This run uses the ASAP7 PDK with modified .lib files. The gates' delay, capacitance and power values were changed, so the results differ from those of the original ASAP7. The other PDK files (.lef, .gds, wire RC) are unchanged.

**config.mk**
```make
export PLATFORM = asap7
export DESIGN_NAME = armleocpu_decode
export DESIGN_NICKNAME = d
export VERILOG_FILES = /design/src/rtl/armleocpu_decode_pkg.sv /design/src/rtl/armleocpu_decode_skid.sv /design/src/rtl/armleocpu_decode.sv
export SDC_FILE = /design/constraint.sdc
export NUM_CORES = 1
export LEC_CHECK = 0
export BUFFER_PORTS_ARGS = -buffer_cell BUFx2_ASAP7_75t_R
export CORE_MARGIN = 1
export CORE_UTILIZATION = 52
export CORNER = TC
export CTS_BUF_LIST = BUFx4_ASAP7_75t_R
export CTS_CLUSTER_DIAMETER = 40
export DETAILED_ROUTE_END_ITERATION = 8
export MAX_ROUTING_LAYER = M5
export PLACE_DENSITY = 0.87
export SKIP_LAST_GASP = 1
export SLEW_MARGIN = 5
export SYNTH_ARGS = -nofsm -noshare
export SYNTH_HDL_FRONTEND = slang
export SYNTH_SLANG_ARGS = --single-unit
export TC_NLDM_LIB_FILES = /design/modified/asap7sc7p5t_AO_RVT_TT_nldm_211120.lib /design/modified/asap7sc7p5t_INVBUF_RVT_TT_nldm_220122.lib /design/modified/asap7sc7p5t_OA_RVT_TT_nldm_211120.lib /design/modified/asap7sc7p5t_SIMPLE_RVT_TT_nldm_211120.lib /design/modified/asap7sc7p5t_SEQ_RVT_TT_nldm_220123.lib
```
**constraint.sdc**
```tcl
# times in ps, capacitances in fF
create_clock -name clk -period 304 [get_ports clk]
set_clock_uncertainty 20 [all_clocks]
set_input_delay 45.6 -clock clk [delete_from_list [all_inputs] [get_ports clk]]
set_output_delay 45.6 -clock clk [all_outputs]
set_load 3 [all_outputs]
```
**src/rtl/armleocpu_decode_pkg.sv**
```systemverilog
`default_nettype none
// ============================================================================
// Module : armleocpu_decode_pkg
// Brief  : Shared encodings for the fetch/decode/execute buses and decode helpers
// Rev    : 1.0  initial release
// ============================================================================
package armleocpu_decode_pkg;

   localparam int E2F_CMD_WIDTH = 2;
   localparam logic [E2F_CMD_WIDTH-1:0] E2F_CMD_NONE         = 2'd0;
   localparam logic [E2F_CMD_WIDTH-1:0] E2F_CMD_START_BRANCH = 2'd1;
   localparam logic [E2F_CMD_WIDTH-1:0] E2F_CMD_FLUSH        = 2'd2;
   localparam logic [E2F_CMD_WIDTH-1:0] E2F_CMD_ABORT        = 2'd3;

   localparam int F2E_TYPE_WIDTH = 1;
   localparam logic [F2E_TYPE_WIDTH-1:0] F2E_TYPE_INSTR             = 1'b0;
   localparam logic [F2E_TYPE_WIDTH-1:0] F2E_TYPE_INTERRUPT_PENDING = 1'b1;

   localparam int D2E_CLASS_WIDTH = 4;
   localparam logic [D2E_CLASS_WIDTH-1:0] D2E_CLASS_ALU     = 4'd0;
   localparam logic [D2E_CLASS_WIDTH-1:0] D2E_CLASS_ALUI    = 4'd1;
   localparam logic [D2E_CLASS_WIDTH-1:0] D2E_CLASS_LOAD    = 4'd2;
   localparam logic [D2E_CLASS_WIDTH-1:0] D2E_CLASS_STORE   = 4'd3;
   localparam logic [D2E_CLASS_WIDTH-1:0] D2E_CLASS_BRANCH  = 4'd4;
   localparam logic [D2E_CLASS_WIDTH-1:0] D2E_CLASS_JAL     = 4'd5;
   localparam logic [D2E_CLASS_WIDTH-1:0] D2E_CLASS_JALR    = 4'd6;
   localparam logic [D2E_CLASS_WIDTH-1:0] D2E_CLASS_LUI     = 4'd7;
   localparam logic [D2E_CLASS_WIDTH-1:0] D2E_CLASS_AUIPC   = 4'd8;
   localparam logic [D2E_CLASS_WIDTH-1:0] D2E_CLASS_SYSTEM  = 4'd9;
   localparam logic [D2E_CLASS_WIDTH-1:0] D2E_CLASS_FENCE   = 4'd10;
   localparam logic [D2E_CLASS_WIDTH-1:0] D2E_CLASS_FENCEI  = 4'd11;
   localparam logic [D2E_CLASS_WIDTH-1:0] D2E_CLASS_ILLEGAL = 4'd12;

   typedef enum logic [0:0] {
      ST_RUN    = 1'b0,
      ST_SERIAL = 1'b1
   } state_t;

   typedef struct packed {
      logic [F2E_TYPE_WIDTH-1:0] typ;
      logic [31:0]               instr;
      logic [31:0]               pc;
   } f2d_entry_t;

   function automatic logic [D2E_CLASS_WIDTH-1:0] classify(input logic [31:0] instr);
      logic [D2E_CLASS_WIDTH-1:0] cls;
      cls = D2E_CLASS_ILLEGAL;
      if (instr[1:0] == 2'b11) begin
         case (instr[6:0])
            7'b0110011: cls = D2E_CLASS_ALU;
            7'b0010011: cls = D2E_CLASS_ALUI;
            7'b0000011: cls = D2E_CLASS_LOAD;
            7'b0100011: cls = D2E_CLASS_STORE;
            7'b1100011: cls = D2E_CLASS_BRANCH;
            7'b1101111: cls = D2E_CLASS_JAL;
            7'b1100111: cls = (instr[14:12] == 3'b000) ? D2E_CLASS_JALR : D2E_CLASS_ILLEGAL;
            7'b0110111: cls = D2E_CLASS_LUI;
            7'b0010111: cls = D2E_CLASS_AUIPC;
            7'b1110011: cls = D2E_CLASS_SYSTEM;
            7'b0001111: begin
               if (instr[14:12] == 3'b000)
                  cls = D2E_CLASS_FENCE;
               else if (instr[14:12] == 3'b001)
                  cls = D2E_CLASS_FENCEI;
               else
                  cls = D2E_CLASS_ILLEGAL;
            end
            default:    cls = D2E_CLASS_ILLEGAL;
         endcase
      end
      return cls;
   endfunction

   // CSR instructions source rs1, so SYSTEM counts as an rs1 user
   function automatic logic uses_rs1(input logic [D2E_CLASS_WIDTH-1:0] cls);
      return (cls == D2E_CLASS_ALU)   || (cls == D2E_CLASS_ALUI)   ||
             (cls == D2E_CLASS_LOAD)  || (cls == D2E_CLASS_STORE)  ||
             (cls == D2E_CLASS_BRANCH)|| (cls == D2E_CLASS_JALR)   ||
             (cls == D2E_CLASS_SYSTEM);
   endfunction

   function automatic logic uses_rs2(input logic [D2E_CLASS_WIDTH-1:0] cls);
      return (cls == D2E_CLASS_ALU) || (cls == D2E_CLASS_STORE) || (cls == D2E_CLASS_BRANCH);
   endfunction

endpackage
`default_nettype wire

```
**src/rtl/armleocpu_decode_skid.sv**
```systemverilog
`default_nettype none
// ============================================================================
// Module : armleocpu_decode_skid
// Brief  : Two-entry FIFO absorbing fetch results while decode is stalled
// Rev    : 1.0  initial release
// ============================================================================
module armleocpu_decode_skid
   import armleocpu_decode_pkg::*;
(
   input  logic       clk,
   input  logic       rst_n,
   input  logic       flush,
   input  logic       push,
   input  f2d_entry_t push_entry,
   input  logic       pop,
   output f2d_entry_t head,
   output logic [1:0] count
);

   f2d_entry_t r_mem [0:1];
   logic       r_wr_ptr;
   logic       r_rd_ptr;
   logic [1:0] r_count;

   always_ff @(posedge clk or negedge rst_n) begin
      if (!rst_n) begin
         r_wr_ptr <= 1'b0;
         r_rd_ptr <= 1'b0;
         r_count  <= 2'd0;
      end else if (flush) begin
         r_wr_ptr <= 1'b0;
         r_rd_ptr <= 1'b0;
         r_count  <= 2'd0;
      end else begin
         if (push)
            r_wr_ptr <= ~r_wr_ptr;
         if (pop)
            r_rd_ptr <= ~r_rd_ptr;
         r_count <= r_count + {1'b0, push} - {1'b0, pop};
      end
   end

   always_ff @(posedge clk) begin
      if (push && !flush)
         r_mem[r_wr_ptr] <= push_entry;
   end

   assign head  = r_mem[r_rd_ptr];
   assign count = r_count;

`ifdef FORMAL_RULES
   // Fetch keeps at most one request in flight once ABORT is raised
   always @(posedge clk) begin
      if (rst_n && !flush) begin
         assert (!(push && !pop && r_count == 2'd2));
         assert (!(pop && r_count == 2'd0));
      end
   end
`endif

endmodule
`default_nettype wire

```
**src/rtl/armleocpu_decode.sv**
```systemverilog
`default_nettype none
// ============================================================================
// Module : armleocpu_decode
// Brief  : Decode stage: buffers fetch output, classifies, throttles fetch
// Rev    : 1.0  initial release
// ============================================================================
module armleocpu_decode
   import armleocpu_decode_pkg::*;
(
   input  logic                       clk,
   input  logic                       rst_n,

   input  logic                       f2d_valid,
   input  logic [F2E_TYPE_WIDTH-1:0]  f2d_type,
   input  logic [31:0]                f2d_instr,
   input  logic [31:0]                f2d_pc,

   output logic                       d2f_ready,
   output logic [E2F_CMD_WIDTH-1:0]   d2f_cmd,
   output logic [31:0]                d2f_branchtarget,

   output logic                       rs1_read,
   output logic [4:0]                 rs1_addr,
   output logic                       rs2_read,
   output logic [4:0]                 rs2_addr,

   output logic                       d2e_valid,
   output logic [F2E_TYPE_WIDTH-1:0]  d2e_type,
   output logic [31:0]                d2e_instr,
   output logic [31:0]                d2e_pc,
   output logic [D2E_CLASS_WIDTH-1:0] d2e_class,

   input  logic                       e2d_ready,
   input  logic [E2F_CMD_WIDTH-1:0]   e2d_cmd,
   input  logic [31:0]                e2d_branchtarget
);

   state_t                     r_state;
   logic [1:0]                 w_count;
   f2d_entry_t                 w_head;
   f2d_entry_t                 w_f2d_entry;
   f2d_entry_t                 w_load_entry;
   logic                       w_redirect;
   logic                       w_d2e_free;
   logic                       w_accept;
   logic                       w_load;
   logic                       w_push;
   logic                       w_pop;
   logic                       w_load_is_instr;
   logic                       w_load_serial;
   logic [D2E_CLASS_WIDTH-1:0] w_load_class;

   assign w_redirect  = (e2d_cmd != E2F_CMD_NONE);
   assign w_f2d_entry = '{typ: f2d_type, instr: f2d_instr, pc: f2d_pc};
   assign w_d2e_free  = !d2e_valid || e2d_ready;
   assign w_accept    = f2d_valid && !w_redirect && (r_state == ST_RUN);

   // Buffered items go first; an empty FIFO lets fetch bypass straight into D2E
   assign w_load       = !w_redirect && (r_state == ST_RUN) && w_d2e_free &&
                         ((w_count != 2'd0) || w_accept);
   assign w_load_entry = (w_count != 2'd0) ? w_head : w_f2d_entry;
   assign w_pop        = w_load && (w_count != 2'd0);
   assign w_push       = w_accept && !(w_load && (w_count == 2'd0));

   assign w_load_class    = classify(w_load_entry.instr);
   assign w_load_is_instr = (w_load_entry.typ == F2E_TYPE_INSTR);
   assign w_load_serial   = !w_load_is_instr ||
                            (w_load_class == D2E_CLASS_SYSTEM) ||
                            (w_load_class == D2E_CLASS_FENCEI);

   armleocpu_decode_skid u_skid (
      .clk        (clk),
      .rst_n      (rst_n),
      .flush      (w_redirect),
      .push       (w_push),
      .push_entry (w_f2d_entry),
      .pop        (w_pop),
      .head       (w_head),
      .count      (w_count)
   );

   always_comb begin
      d2f_cmd          = E2F_CMD_NONE;
      d2f_branchtarget = e2d_branchtarget;
      if (w_redirect)
         d2f_cmd = e2d_cmd;
      else if (r_state == ST_SERIAL)
         d2f_cmd = E2F_CMD_ABORT;
      else if ((w_count != 2'd0) || (d2e_valid && !e2d_ready))
         d2f_cmd = E2F_CMD_ABORT;
   end

   assign d2f_ready = (d2f_cmd != E2F_CMD_NONE);

   always_ff @(posedge clk or negedge rst_n) begin
      if (!rst_n) begin
         r_state   <= ST_RUN;
         d2e_valid <= 1'b0;
         d2e_type  <= F2E_TYPE_INSTR;
         d2e_instr <= 32'd0;
         d2e_pc    <= 32'd0;
         d2e_class <= D2E_CLASS_ILLEGAL;
         rs1_read  <= 1'b0;
         rs2_read  <= 1'b0;
         rs1_addr  <= 5'd0;
         rs2_addr  <= 5'd0;
      end else begin
         rs1_read <= 1'b0;
         rs2_read <= 1'b0;
         if (w_redirect) begin
            d2e_valid <= 1'b0;
            r_state   <= ST_RUN;
         end else if (w_load) begin
            d2e_valid <= 1'b1;
            d2e_type  <= w_load_entry.typ;
            d2e_instr <= w_load_entry.instr;
            d2e_pc    <= w_load_entry.pc;
            d2e_class <= w_load_class;
            rs1_read  <= w_load_is_instr && uses_rs1(w_load_class);
            rs2_read  <= w_load_is_instr && uses_rs2(w_load_class);
            rs1_addr  <= w_load_entry.instr[19:15];
            rs2_addr  <= w_load_entry.instr[24:20];
            if (w_load_serial)
               r_state <= ST_SERIAL;
         end else if (e2d_ready) begin
            d2e_valid <= 1'b0;
         end
      end
   end

endmodule
`default_nettype wire

```
**asap7_excerpts/config.mk**
```make
# Excerpt of asap7/config.mk
# The design's config.mk overrides what is set with ?=.
export DONT_USE_CELLS          = *x1p*_ASAP7* *xp*_ASAP7*
export DONT_USE_CELLS          += SDF* ICG*
export IO_PLACER_H             ?= M4
export IO_PLACER_V             ?= M5
export PLACE_DENSITY ?= 0.60
export MIN_ROUTING_LAYER       ?= M2
export MIN_CLK_ROUTING_LAYER   ?= M4
export MAX_ROUTING_LAYER       ?= M7
```
**asap7_excerpts/tech.lef**
```lef
# Excerpt of asap7/lef/asap7_tech_1x_201209.lef
LAYER M2
  TYPE ROUTING ;
  DIRECTION HORIZONTAL ;
  WIDTH 0.018 ;
  PITCH 0.045 0.036 ;
END M2
LAYER M3
  TYPE ROUTING ;
  DIRECTION VERTICAL ;
  PITCH 0.036 ;
  WIDTH 0.018 ;
END M3
LAYER M4
  TYPE ROUTING ;
  DIRECTION HORIZONTAL ;
  PITCH 0.048 ;
  WIDTH 0.024 ;
END M4
LAYER M5
  TYPE ROUTING ;
  DIRECTION VERTICAL ;
  PITCH 0.048 ;
  WIDTH 0.024 ;
END M5
LAYER M6
  TYPE ROUTING ;
  DIRECTION HORIZONTAL ;
  PITCH 0.064 ;
  WIDTH 0.032 ;
END M6
LAYER M7
  TYPE ROUTING ;
  DIRECTION VERTICAL ;
  PITCH 0.064 ;
  WIDTH 0.032 ;
  TYPE ROUTING ;
  DIRECTION VERTICAL ;
END M7
# Excerpt of asap7/lef/asap7sc7p5t_28_R_1x_220121a.lef
SITE asap7sc7p5t
  CLASS CORE ;
  SIZE 0.054 BY 0.270 ;
END asap7sc7p5t
```
**asap7_excerpts/setRC.tcl**
```tcl
# Excerpt of asap7/setRC.tcl
# kohm/um and fF/um, for estimates until the routed wires are extracted.
set_layer_rc -layer M2 -resistance 4.62311E-02 -capacitance 1.84542E-01
set_layer_rc -layer M3 -resistance 3.63251E-02 -capacitance 1.53955E-01
set_layer_rc -layer M4 -resistance 2.03083E-02 -capacitance 1.89434E-01
set_layer_rc -layer M5 -resistance 1.93005E-02 -capacitance 1.71593E-01
set_layer_rc -layer M6 -resistance 1.18619E-02 -capacitance 1.76146E-01
set_layer_rc -layer M7 -resistance 1.25311E-02 -capacitance 1.47030E-01
set_wire_rc -signal -resistance 3.23151E-02 -capacitance 1.73323E-01
set_wire_rc -clock -resistance 5.13971E-02 -capacitance 1.44549E-01
```
**asap7_excerpts/modified/cells.lib**
```liberty
/* Modified .lib (not the original ASAP7 values) */
/* Excerpt of the modified library that the flow read. Cells: for some kinds of gate, the type with
   the most total area after synthesis of run 1. It also covers part of the worst setup path after
   layout of run 1. Delay tables are given for some arcs of that path, cut to the rows and columns
   near its slews and loads. Where several tables fit an arc's edges, the slowest sets its delay;
   tables that set no delay on this path are left out. Further tables are examples, with their first
   few index points only. Units and nominal conditions, the same in each file, are given once.
   Everything else is left out. */
/* /design/modified/asap7sc7p5t_AO_RVT_TT_nldm_211120.lib (modified) */
library (asap7sc7p5t_AO_RVT_TT_nldm_211120) {
  delay_model : table_lookup;
  capacitive_load_unit (1,ff);
  leakage_power_unit : "1pW";
  time_unit : "1ps";
  voltage_unit : "1V";
  nom_voltage : 0.7;
  lu_table_template (delay_template_7x7_x1) {
    variable_1 : input_net_transition;
    variable_2 : total_output_net_capacitance;
  }
  power_lut_template (power_template_7x7_x1) {
    variable_1 : input_transition_time;
    variable_2 : total_output_net_capacitance;
  }
  cell (AO21x1_ASAP7_75t_R) {
    area : 0.08748;
    leakage_power () {
      value : 165.013;
    }
    pin (Y) {
      direction : output;
      function : "(A1 * A2) + (B)";
      internal_power () {
        related_pin : "B";
        when : "(!A1 * !A2)";
        rise_power (power_template_7x7_x1) {
          index_1 ("5, 10");
          index_2 ("0.72, 1.44, 2.88");
          values ( \
            "0.101072, 0.105126, 0.108445", \
            "0.096912, 0.100737, 0.104178" \
          );
        }
      }
    }
    pin (A1) {
      direction : input;
      capacitance : 0.533784;
      rise_capacitance : 0.533784;
      fall_capacitance : 0.52558;
    }
    pin (A2) {
      direction : input;
      capacitance : 0.547219;
      rise_capacitance : 0.547219;
      fall_capacitance : 0.546826;
    }
    pin (B) {
      direction : input;
      capacitance : 0.547908;
      rise_capacitance : 0.54193;
      fall_capacitance : 0.547908;
    }
  }
  cell (AO22x2_ASAP7_75t_R) {
    area : 0.1458;
    pin (Y) {
      direction : output;
      function : "(A1 * A2) + (B1 * B2)";
      timing () {
        related_pin : "A2";
        timing_sense : positive_unate;
        timing_type : combinational;
        when : "(A1 * !B1 * B2)";
        cell_fall (delay_template_7x7_x1) {
          index_1 ("10, 20, 40");
          index_2 ("1.44, 2.88");
          values ( \
            "20.4561, 23.0866", \
            "22.3571, 24.9851", \
            "25.9876, 28.6042" \
          );
        }
      }
    }
    pin (A1) {
      direction : input;
      capacitance : 0.489786;
      rise_capacitance : 0.489786;
      fall_capacitance : 0.488782;
    }
    pin (A2) {
      direction : input;
      capacitance : 0.536331;
      rise_capacitance : 0.530031;
      fall_capacitance : 0.536331;
    }
    pin (B1) {
      direction : input;
      capacitance : 0.524265;
      rise_capacitance : 0.524265;
      fall_capacitance : 0.516234;
    }
    pin (B2) {
      direction : input;
      capacitance : 0.561495;
      rise_capacitance : 0.561467;
      fall_capacitance : 0.561495;
    }
  }
}
/* /design/modified/asap7sc7p5t_INVBUF_RVT_TT_nldm_220122.lib (modified) */
library (asap7sc7p5t_INVBUF_RVT_TT_nldm_211120) {
  lu_table_template (delay_template_7x7_x1) {
    variable_1 : input_net_transition;
    variable_2 : total_output_net_capacitance;
  }
  cell (BUFx2_ASAP7_75t_R) {
    area : 0.0729;
    leakage_power () {
      value : 360.165;
    }
    pin (Y) {
      direction : output;
      function : "A";
    }
    pin (A) {
      direction : input;
      capacitance : 0.406052;
      rise_capacitance : 0.406052;
      fall_capacitance : 0.406015;
    }
  }
  cell (BUFx3_ASAP7_75t_R) {
    area : 0.08748;
    pin (Y) {
      direction : output;
      function : "A";
      timing () {
        related_pin : "A";
        timing_sense : positive_unate;
        timing_type : combinational;
        cell_fall (delay_template_7x7_x1) {
          index_1 ("5, 10, 20");
          index_2 ("1.44, 2.88, 5.76");
          values ( \
            "11.6477, 13.2067, 15.8378", \
            "12.833, 14.3965, 17.0265", \
            "15.4157, 16.9655, 19.581" \
          );
        }
      }
    }
    pin (A) {
      direction : input;
      capacitance : 0.478488;
      rise_capacitance : 0.478488;
      fall_capacitance : 0.47847;
    }
  }
  cell (INVx1_ASAP7_75t_R) {
    area : 0.04374;
    leakage_power () {
      value : 136.594;
    }
    pin (Y) {
      direction : output;
      function : "!A";
    }
    pin (A) {
      direction : input;
      capacitance : 0.545537;
      rise_capacitance : 0.545537;
      fall_capacitance : 0.545289;
    }
  }
  cell (INVx4_ASAP7_75t_R) {
    area : 0.08748;
    pin (Y) {
      direction : output;
      function : "!A";
      timing () {
        related_pin : "A";
        timing_sense : negative_unate;
        timing_type : combinational;
        cell_fall (delay_template_7x7_x1) {
          index_1 ("10, 20");
          index_2 ("2.88, 5.76");
          values ( \
            "8.57669, 11.5156", \
            "11.2374, 15.1509" \
          );
        }
      }
    }
    pin (A) {
      direction : input;
      capacitance : 2.05608;
      rise_capacitance : 2.05577;
      fall_capacitance : 2.05608;
    }
  }
}
/* /design/modified/asap7sc7p5t_OA_RVT_TT_nldm_211120.lib (modified) */
library (asap7sc7p5t_OA_RVT_TT_nldm_211120) {
  lu_table_template (delay_template_7x7_x1) {
    variable_1 : input_net_transition;
    variable_2 : total_output_net_capacitance;
  }
  cell (OA211x2_ASAP7_75t_R) {
    area : 0.11664;
    leakage_power () {
      value : 282.034;
    }
    pin (Y) {
      direction : output;
      function : "(A1 * B * C) + (A2 * B * C)";
      timing () {
        related_pin : "C";
        timing_sense : positive_unate;
        timing_type : combinational;
        when : "(A1 * A2 * B)";
        cell_fall (delay_template_7x7_x1) {
          index_1 ("10, 20, 40");
          index_2 ("1.44, 2.88");
          values ( \
            "27.44, 30.3357", \
            "29.8938, 32.7865", \
            "35.3395, 38.2279" \
          );
        }
      }
    }
    pin (A1) {
      direction : input;
      capacitance : 0.419759;
      rise_capacitance : 0.415486;
      fall_capacitance : 0.419759;
    }
    pin (A2) {
      direction : input;
      capacitance : 0.444541;
      rise_capacitance : 0.44432;
      fall_capacitance : 0.444541;
    }
    pin (B) {
      direction : input;
      capacitance : 0.338678;
      rise_capacitance : 0.338678;
      fall_capacitance : 0.333292;
    }
    pin (C) {
      direction : input;
      capacitance : 0.34783;
      rise_capacitance : 0.34783;
      fall_capacitance : 0.340436;
    }
  }
}
/* /design/modified/asap7sc7p5t_SIMPLE_RVT_TT_nldm_211120.lib (modified) */
library (asap7sc7p5t_SIMPLE_RVT_TT_nldm_211120) {
  lu_table_template (delay_template_7x7_x1) {
    variable_1 : input_net_transition;
    variable_2 : total_output_net_capacitance;
  }
  power_lut_template (power_template_7x7_x1) {
    variable_1 : input_transition_time;
    variable_2 : total_output_net_capacitance;
  }
  cell (AND2x2_ASAP7_75t_R) {
    area : 0.08748;
    leakage_power () {
      value : 256.134;
    }
    pin (Y) {
      direction : output;
      function : "(A * B)";
      timing () {
        related_pin : "A";
        timing_sense : positive_unate;
        timing_type : combinational;
        cell_rise (delay_template_7x7_x1) {
          index_1 ("5, 10");
          index_2 ("1.44, 2.88, 5.76");
          values ( \
            "13.5389, 16.0355, 20.373", \
            "14.3828, 16.8719, 21.2261" \
          );
        }
      }
    }
    pin (A) {
      direction : input;
      capacitance : 0.517159;
      rise_capacitance : 0.517159;
      fall_capacitance : 0.50301;
    }
    pin (B) {
      direction : input;
      capacitance : 0.563165;
      rise_capacitance : 0.562847;
      fall_capacitance : 0.563165;
    }
  }
  cell (NAND2x1_ASAP7_75t_R) {
    area : 0.08748;
    leakage_power () {
      value : 150.539;
    }
    pin (Y) {
      direction : output;
      function : "(!A) + (!B)";
      timing () {
        related_pin : "A";
        timing_sense : negative_unate;
        timing_type : combinational;
        cell_rise (delay_template_7x7_x1) {
          index_1 ("5, 10, 20");
          index_2 ("0.72, 1.44");
          values ( \
            "8.71676, 11.2067", \
            "10.1577, 12.7294", \
            "13.2306, 15.7538" \
          );
        }
      }
    }
    pin (A) {
      direction : input;
      capacitance : 0.92087;
      rise_capacitance : 0.92087;
      fall_capacitance : 0.887193;
    }
    pin (B) {
      direction : input;
      capacitance : 0.921008;
      rise_capacitance : 0.919624;
      fall_capacitance : 0.921008;
    }
  }
  cell (NOR2x1_ASAP7_75t_R) {
    area : 0.08748;
    leakage_power () {
      value : 106.682;
    }
    pin (Y) {
      direction : output;
      function : "(!A * !B)";
      timing () {
        related_pin : "A";
        timing_sense : negative_unate;
        timing_type : combinational;
        cell_rise (delay_template_7x7_x1) {
          index_1 ("5, 10");
          index_2 ("0.72, 1.44, 2.88");
          values ( \
            "8.83134, 11.501, 16.7604", \
            "10.2621, 12.9529, 18.2395" \
          );
        }
      }
      internal_power () {
        related_pin : "B";
        rise_power (power_template_7x7_x1) {
          index_1 ("5, 10");
          index_2 ("0.72, 1.44");
          values ( \
            "0.184746, 0.188366", \
            "0.178889, 0.18446" \
          );
        }
      }
    }
    pin (A) {
      direction : input;
      capacitance : 0.801088;
      rise_capacitance : 0.770994;
      fall_capacitance : 0.801088;
    }
    pin (B) {
      direction : input;
      capacitance : 0.813744;
      rise_capacitance : 0.813744;
      fall_capacitance : 0.811768;
    }
  }
  cell (OR2x2_ASAP7_75t_R) {
    area : 0.08748;
    leakage_power () {
      value : 244.803;
    }
    pin (Y) {
      direction : output;
      function : "(A) + (B)";
    }
    pin (A) {
      direction : input;
      capacitance : 0.364836;
      rise_capacitance : 0.35673;
      fall_capacitance : 0.364836;
    }
    pin (B) {
      direction : input;
      capacitance : 0.37495;
      rise_capacitance : 0.37495;
      fall_capacitance : 0.374082;
    }
  }
  cell (OR5x1_ASAP7_75t_R) {
    area : 0.11664;
    pin (Y) {
      direction : output;
      function : "(A) + (B) + (C) + (D) + (E)";
      timing () {
        related_pin : "A";
        timing_sense : positive_unate;
        timing_type : combinational;
        cell_fall (delay_template_7x7_x1) {
          index_1 ("10, 20");
          index_2 ("0.72, 1.44");
          values ( \
            "36.4673, 40.8679", \
            "38.4762, 42.8831" \
          );
        }
      }
    }
    pin (A) {
      direction : input;
      capacitance : 0.371996;
      rise_capacitance : 0.371996;
      fall_capacitance : 0.371014;
    }
    pin (B) {
      direction : input;
      capacitance : 0.33816;
      rise_capacitance : 0.329872;
      fall_capacitance : 0.33816;
    }
    pin (C) {
      direction : input;
      capacitance : 0.336964;
      rise_capacitance : 0.328439;
      fall_capacitance : 0.336964;
    }
    pin (D) {
      direction : input;
      capacitance : 0.337418;
      rise_capacitance : 0.32907;
      fall_capacitance : 0.337418;
    }
    pin (E) {
      direction : input;
      capacitance : 0.36428;
      rise_capacitance : 0.355326;
      fall_capacitance : 0.36428;
    }
  }
  cell (TIEHIx1_ASAP7_75t_R) {
    area : 0.04374;
    leakage_power () {
      value : 1.4117;
    }
    pin (H) {
      direction : output;
      function : "1";
    }
  }
  cell (XNOR2x2_ASAP7_75t_R) {
    area : 0.16038;
    leakage_power () {
      value : 316.96;
    }
    pin (Y) {
      direction : output;
      function : "(A * B) + (!A * !B)";
      timing () {
        related_pin : "A";
        timing_sense : positive_unate;
        timing_type : combinational;
        when : "B";
        cell_rise (delay_template_7x7_x1) {
          index_1 ("5, 10");
          index_2 ("1.44, 2.88, 5.76");
          values ( \
            "23.6847, 27.6819, 34.5462", \
            "24.9335, 28.9302, 35.7959" \
          );
        }
      }
    }
    pin (A) {
      direction : input;
      capacitance : 0.739218;
      rise_capacitance : 0.735979;
      fall_capacitance : 0.739218;
    }
    pin (B) {
      direction : input;
      capacitance : 0.714664;
      rise_capacitance : 0.714664;
      fall_capacitance : 0.635185;
    }
  }
}
/* /design/modified/asap7sc7p5t_SEQ_RVT_TT_nldm_220123.lib (modified) */
library (asap7sc7p5t_SEQ_RVT_TT_nldm_220123) {
  lu_table_template (delay_template_7x7) {
    variable_1 : input_net_transition;
    variable_2 : total_output_net_capacitance;
  }
  power_lut_template (passive_power_template_7x1) {
    variable_1 : input_transition_time;
  }
  cell (DFFASRHQNx1_ASAP7_75t_R) {
    area : 0.37908;
    pin (QN) {
      direction : output;
      function : "IQN";
      timing () {
        related_pin : "CLK";
        timing_sense : non_unate;
        timing_type : rising_edge;
        cell_rise (delay_template_7x7) {
          index_1 ("10, 20");
          index_2 ("0.72, 1.44, 2.88");
          values ( \
            "51.9505, 57.0317, 65.3958", \
            "55.2388, 60.3369, 68.692" \
          );
        }
      }
    }
    pin (CLK) {
      direction : input;
      capacitance : 0.324029;
      rise_capacitance : 0.324029;
      fall_capacitance : 0.322767;
    }
    pin (D) {
      direction : input;
      capacitance : 0.393175;
      rise_capacitance : 0.393175;
      fall_capacitance : 0.391128;
    }
    pin (RESETN) {
      direction : input;
      capacitance : 0.517853;
      rise_capacitance : 0.517853;
      fall_capacitance : 0.516127;
    }
    pin (SETN) {
      direction : input;
      capacitance : 0.755615;
      rise_capacitance : 0.754068;
      fall_capacitance : 0.755615;
    }
    ff (IQN,IQNN) {
      clear : "!SETN";
      clocked_on : "CLK";
      next_state : "!D";
      preset : "!RESETN";
    }
  }
  cell (DFFHQNx1_ASAP7_75t_R) {
    area : 0.2916;
    leakage_power () {
      value : 406.634;
    }
    pin (QN) {
      direction : output;
      function : "IQN";
    }
    pin (CLK) {
      direction : input;
      capacitance : 0.332315;
      rise_capacitance : 0.332127;
      fall_capacitance : 0.332315;
      internal_power () {
        when : "(!D * !QN)";
        fall_power (passive_power_template_7x1) {
          index_1 ("5, 10");
          values ( \
            "0.350041, 0.347947" \
          );
        }
      }
    }
    pin (D) {
      direction : input;
      capacitance : 0.391175;
      rise_capacitance : 0.391175;
      fall_capacitance : 0.388994;
    }
    ff (IQN,IQNN) {
      clocked_on : "CLK";
      next_state : "!D";
    }
  }
}
```
# results with the modified .lib
Cells and area after synthesis of run 1, for the excerpt's cell types
Instances and area
  DFFHQNx1: count 130, area of all instances 37.908 um2
  DFFASRHQNx1: count 77, area of all instances 29.189 um2
  AO21x1: count 194, area of all instances 16.971 um2
  NOR2x1: count 134, area of all instances 11.722 um2
  BUFx2: count 111, area of all instances 8.092 um2
  OA211x2: count 62, area of all instances 7.232 um2
  NAND2x1: count 81, area of all instances 7.086 um2
  INVx1: count 134, area of all instances 5.861 um2
  OR2x2: count 58, area of all instances 5.074 um2
  AND2x2: count 19, area of all instances 1.662 um2
  OR5x1: count 6, area of all instances 0.700 um2
  XNOR2x2: count 2, area of all instances 0.321 um2
  AO22x2: count 2, area of all instances 0.292 um2
  BUFx3: count 2, area of all instances 0.175 um2
  INVx4: count 1, area of all instances 0.087 um2
  TIEHIx1: count 1, area of all instances 0.044 um2
  types not in the excerpt (23): count 140, area of all instances 16.140 um2
  total: count 1154, area of all instances 148.556 um2

Worst setup path after layout of run 1, arc by arc
With extracted wires. A load is pins plus wire; the timer also models wire resistance, so a delay can differ from the table's value at that load.
Start of the path
  path kind: register to register
  launch clock arrival: 57.7 ps
Arcs
  DFFASRHQNx1: arc CLK -> QN, edge in and out rise -> rise, input wire delay 0.0 ps, input slew 10.3 ps, fanout 2, load 1.48 fF, cell delay 57.3 ps, output arrival 115.0 ps
  BUFx6f: arc A -> Y, edge in and out rise -> rise, input wire delay 0.1 ps, input slew 26.1 ps, fanout 10, load 9.21 fF, cell delay 17.9 ps, output arrival 133.0 ps
  INVx4: arc A -> Y, edge in and out rise -> fall, input wire delay 1.1 ps, input slew 13.9 ps, fanout 4, load 3.12 fF, cell delay 9.8 ps, output arrival 144.0 ps
  BUFx3: arc A -> Y, edge in and out fall -> fall, input wire delay 0.1 ps, input slew 10.4 ps, fanout 3, load 1.82 fF, cell delay 13.2 ps, output arrival 157.3 ps
  BUFx3: arc A -> Y, edge in and out fall -> fall, input wire delay 0.2 ps, input slew 6.4 ps, fanout 3, load 2.11 fF, cell delay 12.7 ps, output arrival 170.2 ps
  AO221x2: arc B1 -> Y, edge in and out fall -> fall, input wire delay 0.1 ps, input slew 6.8 ps, fanout 4, load 2.55 fF, cell delay 27.8 ps, output arrival 198.0 ps
  AO22x2: arc A2 -> Y, edge in and out fall -> fall, input wire delay 0.1 ps, input slew 14.0 ps, fanout 4, load 2.68 fF, cell delay 23.3 ps, output arrival 221.5 ps
  OR5x1: arc A -> Y, edge in and out fall -> fall, input wire delay 0.3 ps, input slew 12.2 ps, fanout 2, load 1.04 fF, cell delay 38.8 ps, output arrival 260.6 ps
  OA211x2: arc C -> Y, edge in and out fall -> fall, input wire delay 0.1 ps, input slew 17.9 ps, fanout 3, load 1.92 fF, cell delay 30.3 ps, output arrival 291.0 ps
  AO32x1: arc A3 -> Y, edge in and out fall -> fall, input wire delay 0.2 ps, input slew 12.3 ps, fanout 1, load 0.71 fF, cell delay 23.8 ps, output arrival 315.0 ps
  AO32x1: arc B1 -> Y, edge in and out fall -> fall, input wire delay 0.1 ps, input slew 8.8 ps, fanout 1, load 0.51 fF, cell delay 21.1 ps, output arrival 336.2 ps
At the end point
  arrival: 336.2 ps
  required time: 336.0 ps
  path slack: -0.2 ps

# results with the modified .lib
==> impl_metrics.yaml, run 1 <==
cells_and_area:
  register_area_um2: 67.1
  multi_input_area_um2: 66.2
  drive_gt1_frac: 0.419
  fillers: 1313
  design_area_um2: 181
  num_antenna_cells: 0
  num-nets-final: 1615
  area_growth_pct: 22.0
floorplan:
  core_um2: 282
  core.rowCount: 62
  die_h_um: 18.9
  boundaryPins: 220
  start_util: 0.527
  dieArea_um2: 357
  chipWidth_um: 18.9
power:
  ir_drop_mv: 3.51
  p_per_area_nw_per_um2: 8570
  finalPower_w: 0.00155
  leakagePower_nw: 302
global_route:
  grt_pass1_vias: 10500
  overflow: 0
  grt_pass1_wl_um: 5010
  grt_max_degree: 69
  track_usage: 0.136
critical_path:
  critPathLaunch: "u_skid.r_rd_ptr"
  rrSetupSlack_ps: -0.2
  path_class: "register to register"
  max_stage_delay_ps: 57
  worstPathRequired_ps: 336
  path_cells: "BUFx6f, INVx4, BUFx3, BUFx3, AO221x2, AO22x2, OR5x1, OA211x2, AO32x1, AO32x1"
  r2r_cells: 10
  r2r_end: "rs1_read"
  path_buf_inv: 4
  critPathCaptureType: "register"
  startpoint_type: "register"
  worst_ep_arrival_time_ps: 336
  r2r_start: "u_skid.r_rd_ptr"
  crit_slowest_cell: "DFFASRHQNx1"
  crit_family: "compound AO/OA/AOI/OAI gates"
  worst-path-max-fanout: 10
drt:
  ant_nets: 0
  wl_per_cell_um: 1.87
  first_pass_iters: 4
  dr_total_vias: 11200
  drc: 0
  routed_via_density: 6.73
  dr.first_iter.drc_count: 295
  finalWirelength_um: 3110
hold_path:
  hold_path_class: "input port to asynchronous set/reset pin"
sta:
  holdWs_ps: 2.88
  finalWorstSetupSlack_ps: -0.161
  rsz0062_at_grt: "yes"
  fin_crit_ps: 304
  setup_violations: 1
  slew_violations: 0
  fmax_ghz: 3.29
  fin_crit_sh: 1.00
  tightest_slew_ps: 232
  slew_headroom: 0.275
  hold_viol_final: 0
clock_tree:
  clock_path_buffers: 3
  clk_transition_reported_paths_ps: 10
  numCtsBuffers: 39
  clockRootBuffer: "BUFx4"
  htreeDepth: 2
  cts_tree: "done"
  clk_latency_ps: 58
  cts_sinks: 207
yosys:
  ys_seq_area_frac: 0.452
  synth_cell_types: 39
  synthTopCellsByArea: "DFFHQNx1, DFFASRHQNx1, AO21x1"
  synth-seq-cells: 207
  syn_inst: 1154
  synthDominantCellAreaShare: 0.255
  netlist_area_um2: 149
  yosysWarnings: 1
  avgSynthCellArea_um2: 0.129
  yosysTopAreaCell: "DFFHQNx1"
place:
  place_ws_ps: 0.427
  gp_congestion: 0.639
  dp_hpwl_um: 2010
  io_buffers: 155
  placed_area_um2: 164
job:
  cap_violations: 0
outcome:
  status: "finished, violations left"
  violations: "negative setup slack"
==> synth_stat cells, drive strengths merged <==
cell type	count
AOI22	1
NAND3	1
AO21	195
AND2	21
AND5	2
AO22	2
AOI211	5
NOR2	134
OAI21	2
NAND2	82
OR2	59
OA221	1
OR4	5
AOI21	11
INV	135
AND4	7
OA21	66
OR5	6
AO32	5
OR3	4
OA211	62
BUF	119
AND3	11
XNOR2	3
AO221	6
DFFASRHQN	77
AO31	1
DFFHQN	130
TIEHI	1
==> worst min-delay path, cell delays in order <==
cell and delay, ps:
BUFx2 9, BUFx2 10, BUFx2 10, BUFx2 15, BUFx2 16
==> placed cells by master, fill, tap and decap left out, drive strengths merged, types with 4 or more instances in the layout <==
| master | count |
|---|---|
| AND4 | 7 |
| AO221 | 6 |
| NOR2 | 134 |
| OR2 | 59 |
| DFFASRHQN | 77 |
| DFFHQN | 130 |
| BUF | 423 |
| AND3 | 11 |
| AO32 | 5 |
| INV | 142 |
| OA211 | 62 |
| AOI211 | 5 |
| AND2 | 21 |
| AOI21 | 11 |
| TIEHI | 77 |
| NAND2 | 82 |
| OR4 | 5 |
| OR3 | 4 |
| OA21 | 66 |
| OR5 | 6 |
| AO21 | 195 |
==> flip-flops by register name, summed over array words and instances (netlist names) <==
register,cells
u_skid.r_mem,130
r_state,1
rs2_addr,4
u_skid.count,2
d2e_type,1
rs1_addr,4
u_skid.r_rd_ptr,1
d2e_class,4
d2e_instr,24
u_skid.r_wr_ptr,1
rs1_read,1
d2e_valid,1
d2e_pc,32
rs2_read,1
==> per-layer routing <==
layer / share of wire / track usage / wire, µm / vias to the layer above
M2: 0.36 / 0.233 / 1120 / 5885
M7: 0 / - / 0 / -
M6: 0 / - / 0 / 0
M3: 0.49 / 0.215 / 1520 / 720
M4: 0.11 / 0.0272 / 327 / 211
M5: 0.046 / 0.0323 / 143 / 0
M1: - / - / - / 4388
==> stage by stage <==
step	util	instances	TNS (ps)
floorplan	-	1230	-23.6
global placement	0.581	1452	0
detailed placement	0.581	1452	0
CTS	0.640	1660	0
global route	0.642	1665	-5.15
finish	0.642	1665	-0.161
==> final cells by class <==
class                   count  share of cell area
tie cells                  77              0.0186
multi-input cells         692               0.366
flip-flops and latches    207               0.370
clock inverters             7             0.00185
clock buffers              63              0.0355
repair buffers            360               0.155
well taps                 124              0.0200
inverters                 135              0.0328
==> worst max-delay path by stage <==
| stage | cells after the start | to |
|---|---|---|
| after global placement | 8 | rs1_read |
| after CTS | 10 | rs1_read |
| after floorplan | 9 | rs1_read |
| final | 10 | rs1_read |
| after detailed placement | 8 | rs1_read |
| after global routing | 10 | rs1_read |
==> repair_timing <==
action / 4_1_cts / 5_1_grt
gates resized for setup: 1 / 4
hold endpoints to repair: 166 / 3
hold buffers: 138 / 2
pin swaps: 0 / 5
endpoints found under the setup margin: 1 / 48
setup buffers: 0 / 3
==> power by group <==
part           internal, W  switching [W]
Combinational     0.000213       0.000219
Sequential        0.000587      0.0000684
Clock             0.000234       0.000230
Total              0.00103       0.000518
==> kinds of logic after synthesis <==
group	share of synthesized area
AOI/OAI and AO/OA	0.241
and+or+nand+nor	0.201
DFF	0.452
xor gates and xnor gates	0.00334
buffers and inverters	0.103
other	0.000294
(Power assumes the default switching activity.)
==> inputs of run 2 (changes only) <==
--- a/config.mk
+++ b/config.mk
@@ -12,7 +12,6 @@
 export CTS_BUF_LIST = BUFx4_ASAP7_75t_R
 export CTS_CLUSTER_DIAMETER = 40
 export DETAILED_ROUTE_END_ITERATION = 8
-export MAX_ROUTING_LAYER = M5
 export PLACE_DENSITY = 0.87
 export SKIP_LAST_GASP = 1
 export SLEW_MARGIN = 5
# results with the modified .lib
==> run 2 against run 1 <==
The flow still finishes with violations (negative setup slack). Count of clock-buffer cells in the layout increased by 2. Die area unchanged. Cell count increased by 0.48%. Via count increased by 0.45%. Sequential power about the same. Largest power group unchanged. Design area increased by 0.42%. First-iteration DRC count decreased by 14%. Register-to-register slack got worse by 4 ps. Global-route usage decreased by 3.1 points. Setup slack got worse by 3.6 ps.
==> impl_metrics.yaml, run 2 (synthesized netlist as in run 1, its figures left out) <==
drt:
  dr.first_iter.drc_count: 255
  routed_via_density: 6.73
  wl_per_cell_um: 1.86
  first_pass_iters: 6
  ant_nets: 0
  drc: 0
  finalWirelength_um: 3120
  dr_total_vias: 11300
power:
  leakagePower_nw: 307
  ir_drop_mv: 3.22
  p_per_area_nw_per_um2: 8560
outcome:
  status: "finished, violations left"
  violations: "negative setup slack"
cells_and_area:
  final_common_cell: "BUFx2"
  register_area_um2: 67.1
  area_growth_pct: 22.5
  multi_input_area_um2: 66.2
  drive_gt1_frac: 0.421
  num_antenna_cells: 0
  largest-register: "u_skid.r_mem"
  num-nets-final: 1623
  fillers: 1295
  layout.cells.non_filler: 1673
  largest_register_ffs: 130
  final_cell_mix: "BUFx2, AO21x1, INVx1, NOR2x1, DFFHQNx1"
  top_regs: "u_skid.r_mem: 130 flops, d2e_pc: 32 flops, d2e_instr: 24 flops"
critical_path:
  path_cells: "BUFx6f, BUFx6f, AND2x4, AO221x2, AO22x2, OR5x1, OA211x2, AO32x1, AO32x1"
  startpoint_type: "register"
  worstPathRequired_ps: 336
  rrSetupSlack_ps: -4
  crit_family: "compound AO/OA/AOI/OAI gates"
  max_stage_delay_ps: 65
  r2r_start: "u_skid.r_rd_ptr"
  critPathCaptureType: "register"
  path_class: "register to register"
  worst-path-max-fanout: 5
  crit_slowest_cell: "DFFASRHQNx1"
  r2r_end: "rs1_read"
  critPathLaunch: "u_skid.r_rd_ptr"
  r2r_cells: 9
  worst_ep_arrival_time_ps: 340
  path_buf_inv: 2
floorplan:
  start_util: 0.527
  chipWidth_um: 18.9
  core.rowCount: 62
  dieArea_um2: 357
  die_h_um: 18.9
  boundaryPins: 220
  core_um2: 282
sta:
  fmax_ghz: 3.25
  tightest_slew_ps: 202
  fin_crit_sh: 1.01
  final.setup.tns_ps: -7.43
  slew_headroom: 0.369
  slew_violations: 0
  setup_violations: 2
  finalWorstSetupSlack_ps: -3.72
  rsz0062_at_grt: "yes"
  hold_viol_final: 0
  fin_crit_ps: 308
clock_tree:
  cts_tree: "done"
  htreeDepth: 2
  cts_sinks: 207
  numCtsBuffers: 39
  clock_path_buffers: 3
  clockRootBuffer: "BUFx4"
  clk_transition_reported_paths_ps: 10
  clk_latency_ps: 58
global_route:
  use_m2: 0.233
  grt_pass1_vias: 10500
  grt_use_m4: 0.0303
  top_usage_layer: "M2"
  grt_max_degree: 69
  overflow: 0
  grt_pass1_wl_um: 5000
  grtUsagem3: 0.217
  track_usage: 0.104
hold_path:
  hold_path_class: "input port to asynchronous set/reset pin"
job:
  cap_violations: 0
place:
  dp_hpwl_um: 2040
  io_buffers: 155
  gp_congestion: 0.568
  dp_cells: 1452
  place_ws_ps: -5.62
## run 2: cell count changes in the layout (fill, tap and decap cells not counted), sizes merged
cell and delta:
INV -2, BUF +10
## run 2: where the power goes
| group | switching [W] | internal [W] | leakage [nW] |
|---|---|---|---|
| combinational | 0.000220 | 0.000213 | 210 |
| clock | 0.000228 | 0.000240 | 20.8 |
| sequential | 0.0000684 | 0.000587 | 75.5 |
## run 2: how the worst max path moves through the flow
stage	end	slack, ps	cells after the start
floorplan	rs1_read	-15	9
global placement	rs1_read	-3	10
detailed placement	rs1_read	-6	10
CTS	rs1_read	1	10
global route	d2e_class[0]	-6	10
finish	rs1_read	-4	9
## run 2: layout make-up
cell class | count | area share
clock buffer | 65 | 0.0365
clock inverter | 5 | 0.00120
inverter | 135 | 0.0327
multi-input combinational | 692 | 0.364
sequential | 207 | 0.369
tap | 124 | 0.0199
tie | 77 | 0.0185
timing repair buffer | 368 | 0.159
## run 2: per-layer routing
metal / wire [µm] / share of wire
M3: 1540 / 0.49
M6: 2 / 0.00064
M7: 0 / 0
M5: 125 / 0.040
M4: 355 / 0.11
M2: 1090 / 0.35
## run 2: tightest hold or removal path, stage by stage
cell   delay (ps)
BUFx2           9
BUFx2          10
BUFx2          10
BUFx2          15
BUFx2          16
## run 2: repair_timing
action,in CTS,in global routing
resized for setup,3,1
pin swaps,1,7
setup buffers,0,7
hold buffers,137,6
cloned,0,1
endpoints found under the hold margin,166,6
setup endpoints to repair,2,21
## run 2: per-stage QoR
stage	hold slack [ps]	total power, W	cell area, µm²	util
after global routing	0.192	0.00163	182	0.645
after floorplan	-0.534	0.000981	152	-
final	2.54	0.00156	182	0.645
after CTS	1.09	0.00156	181	0.641
after detailed placement	33.2	0.00107	164	0.581
after global placement	32.9	0.00106	164	0.581
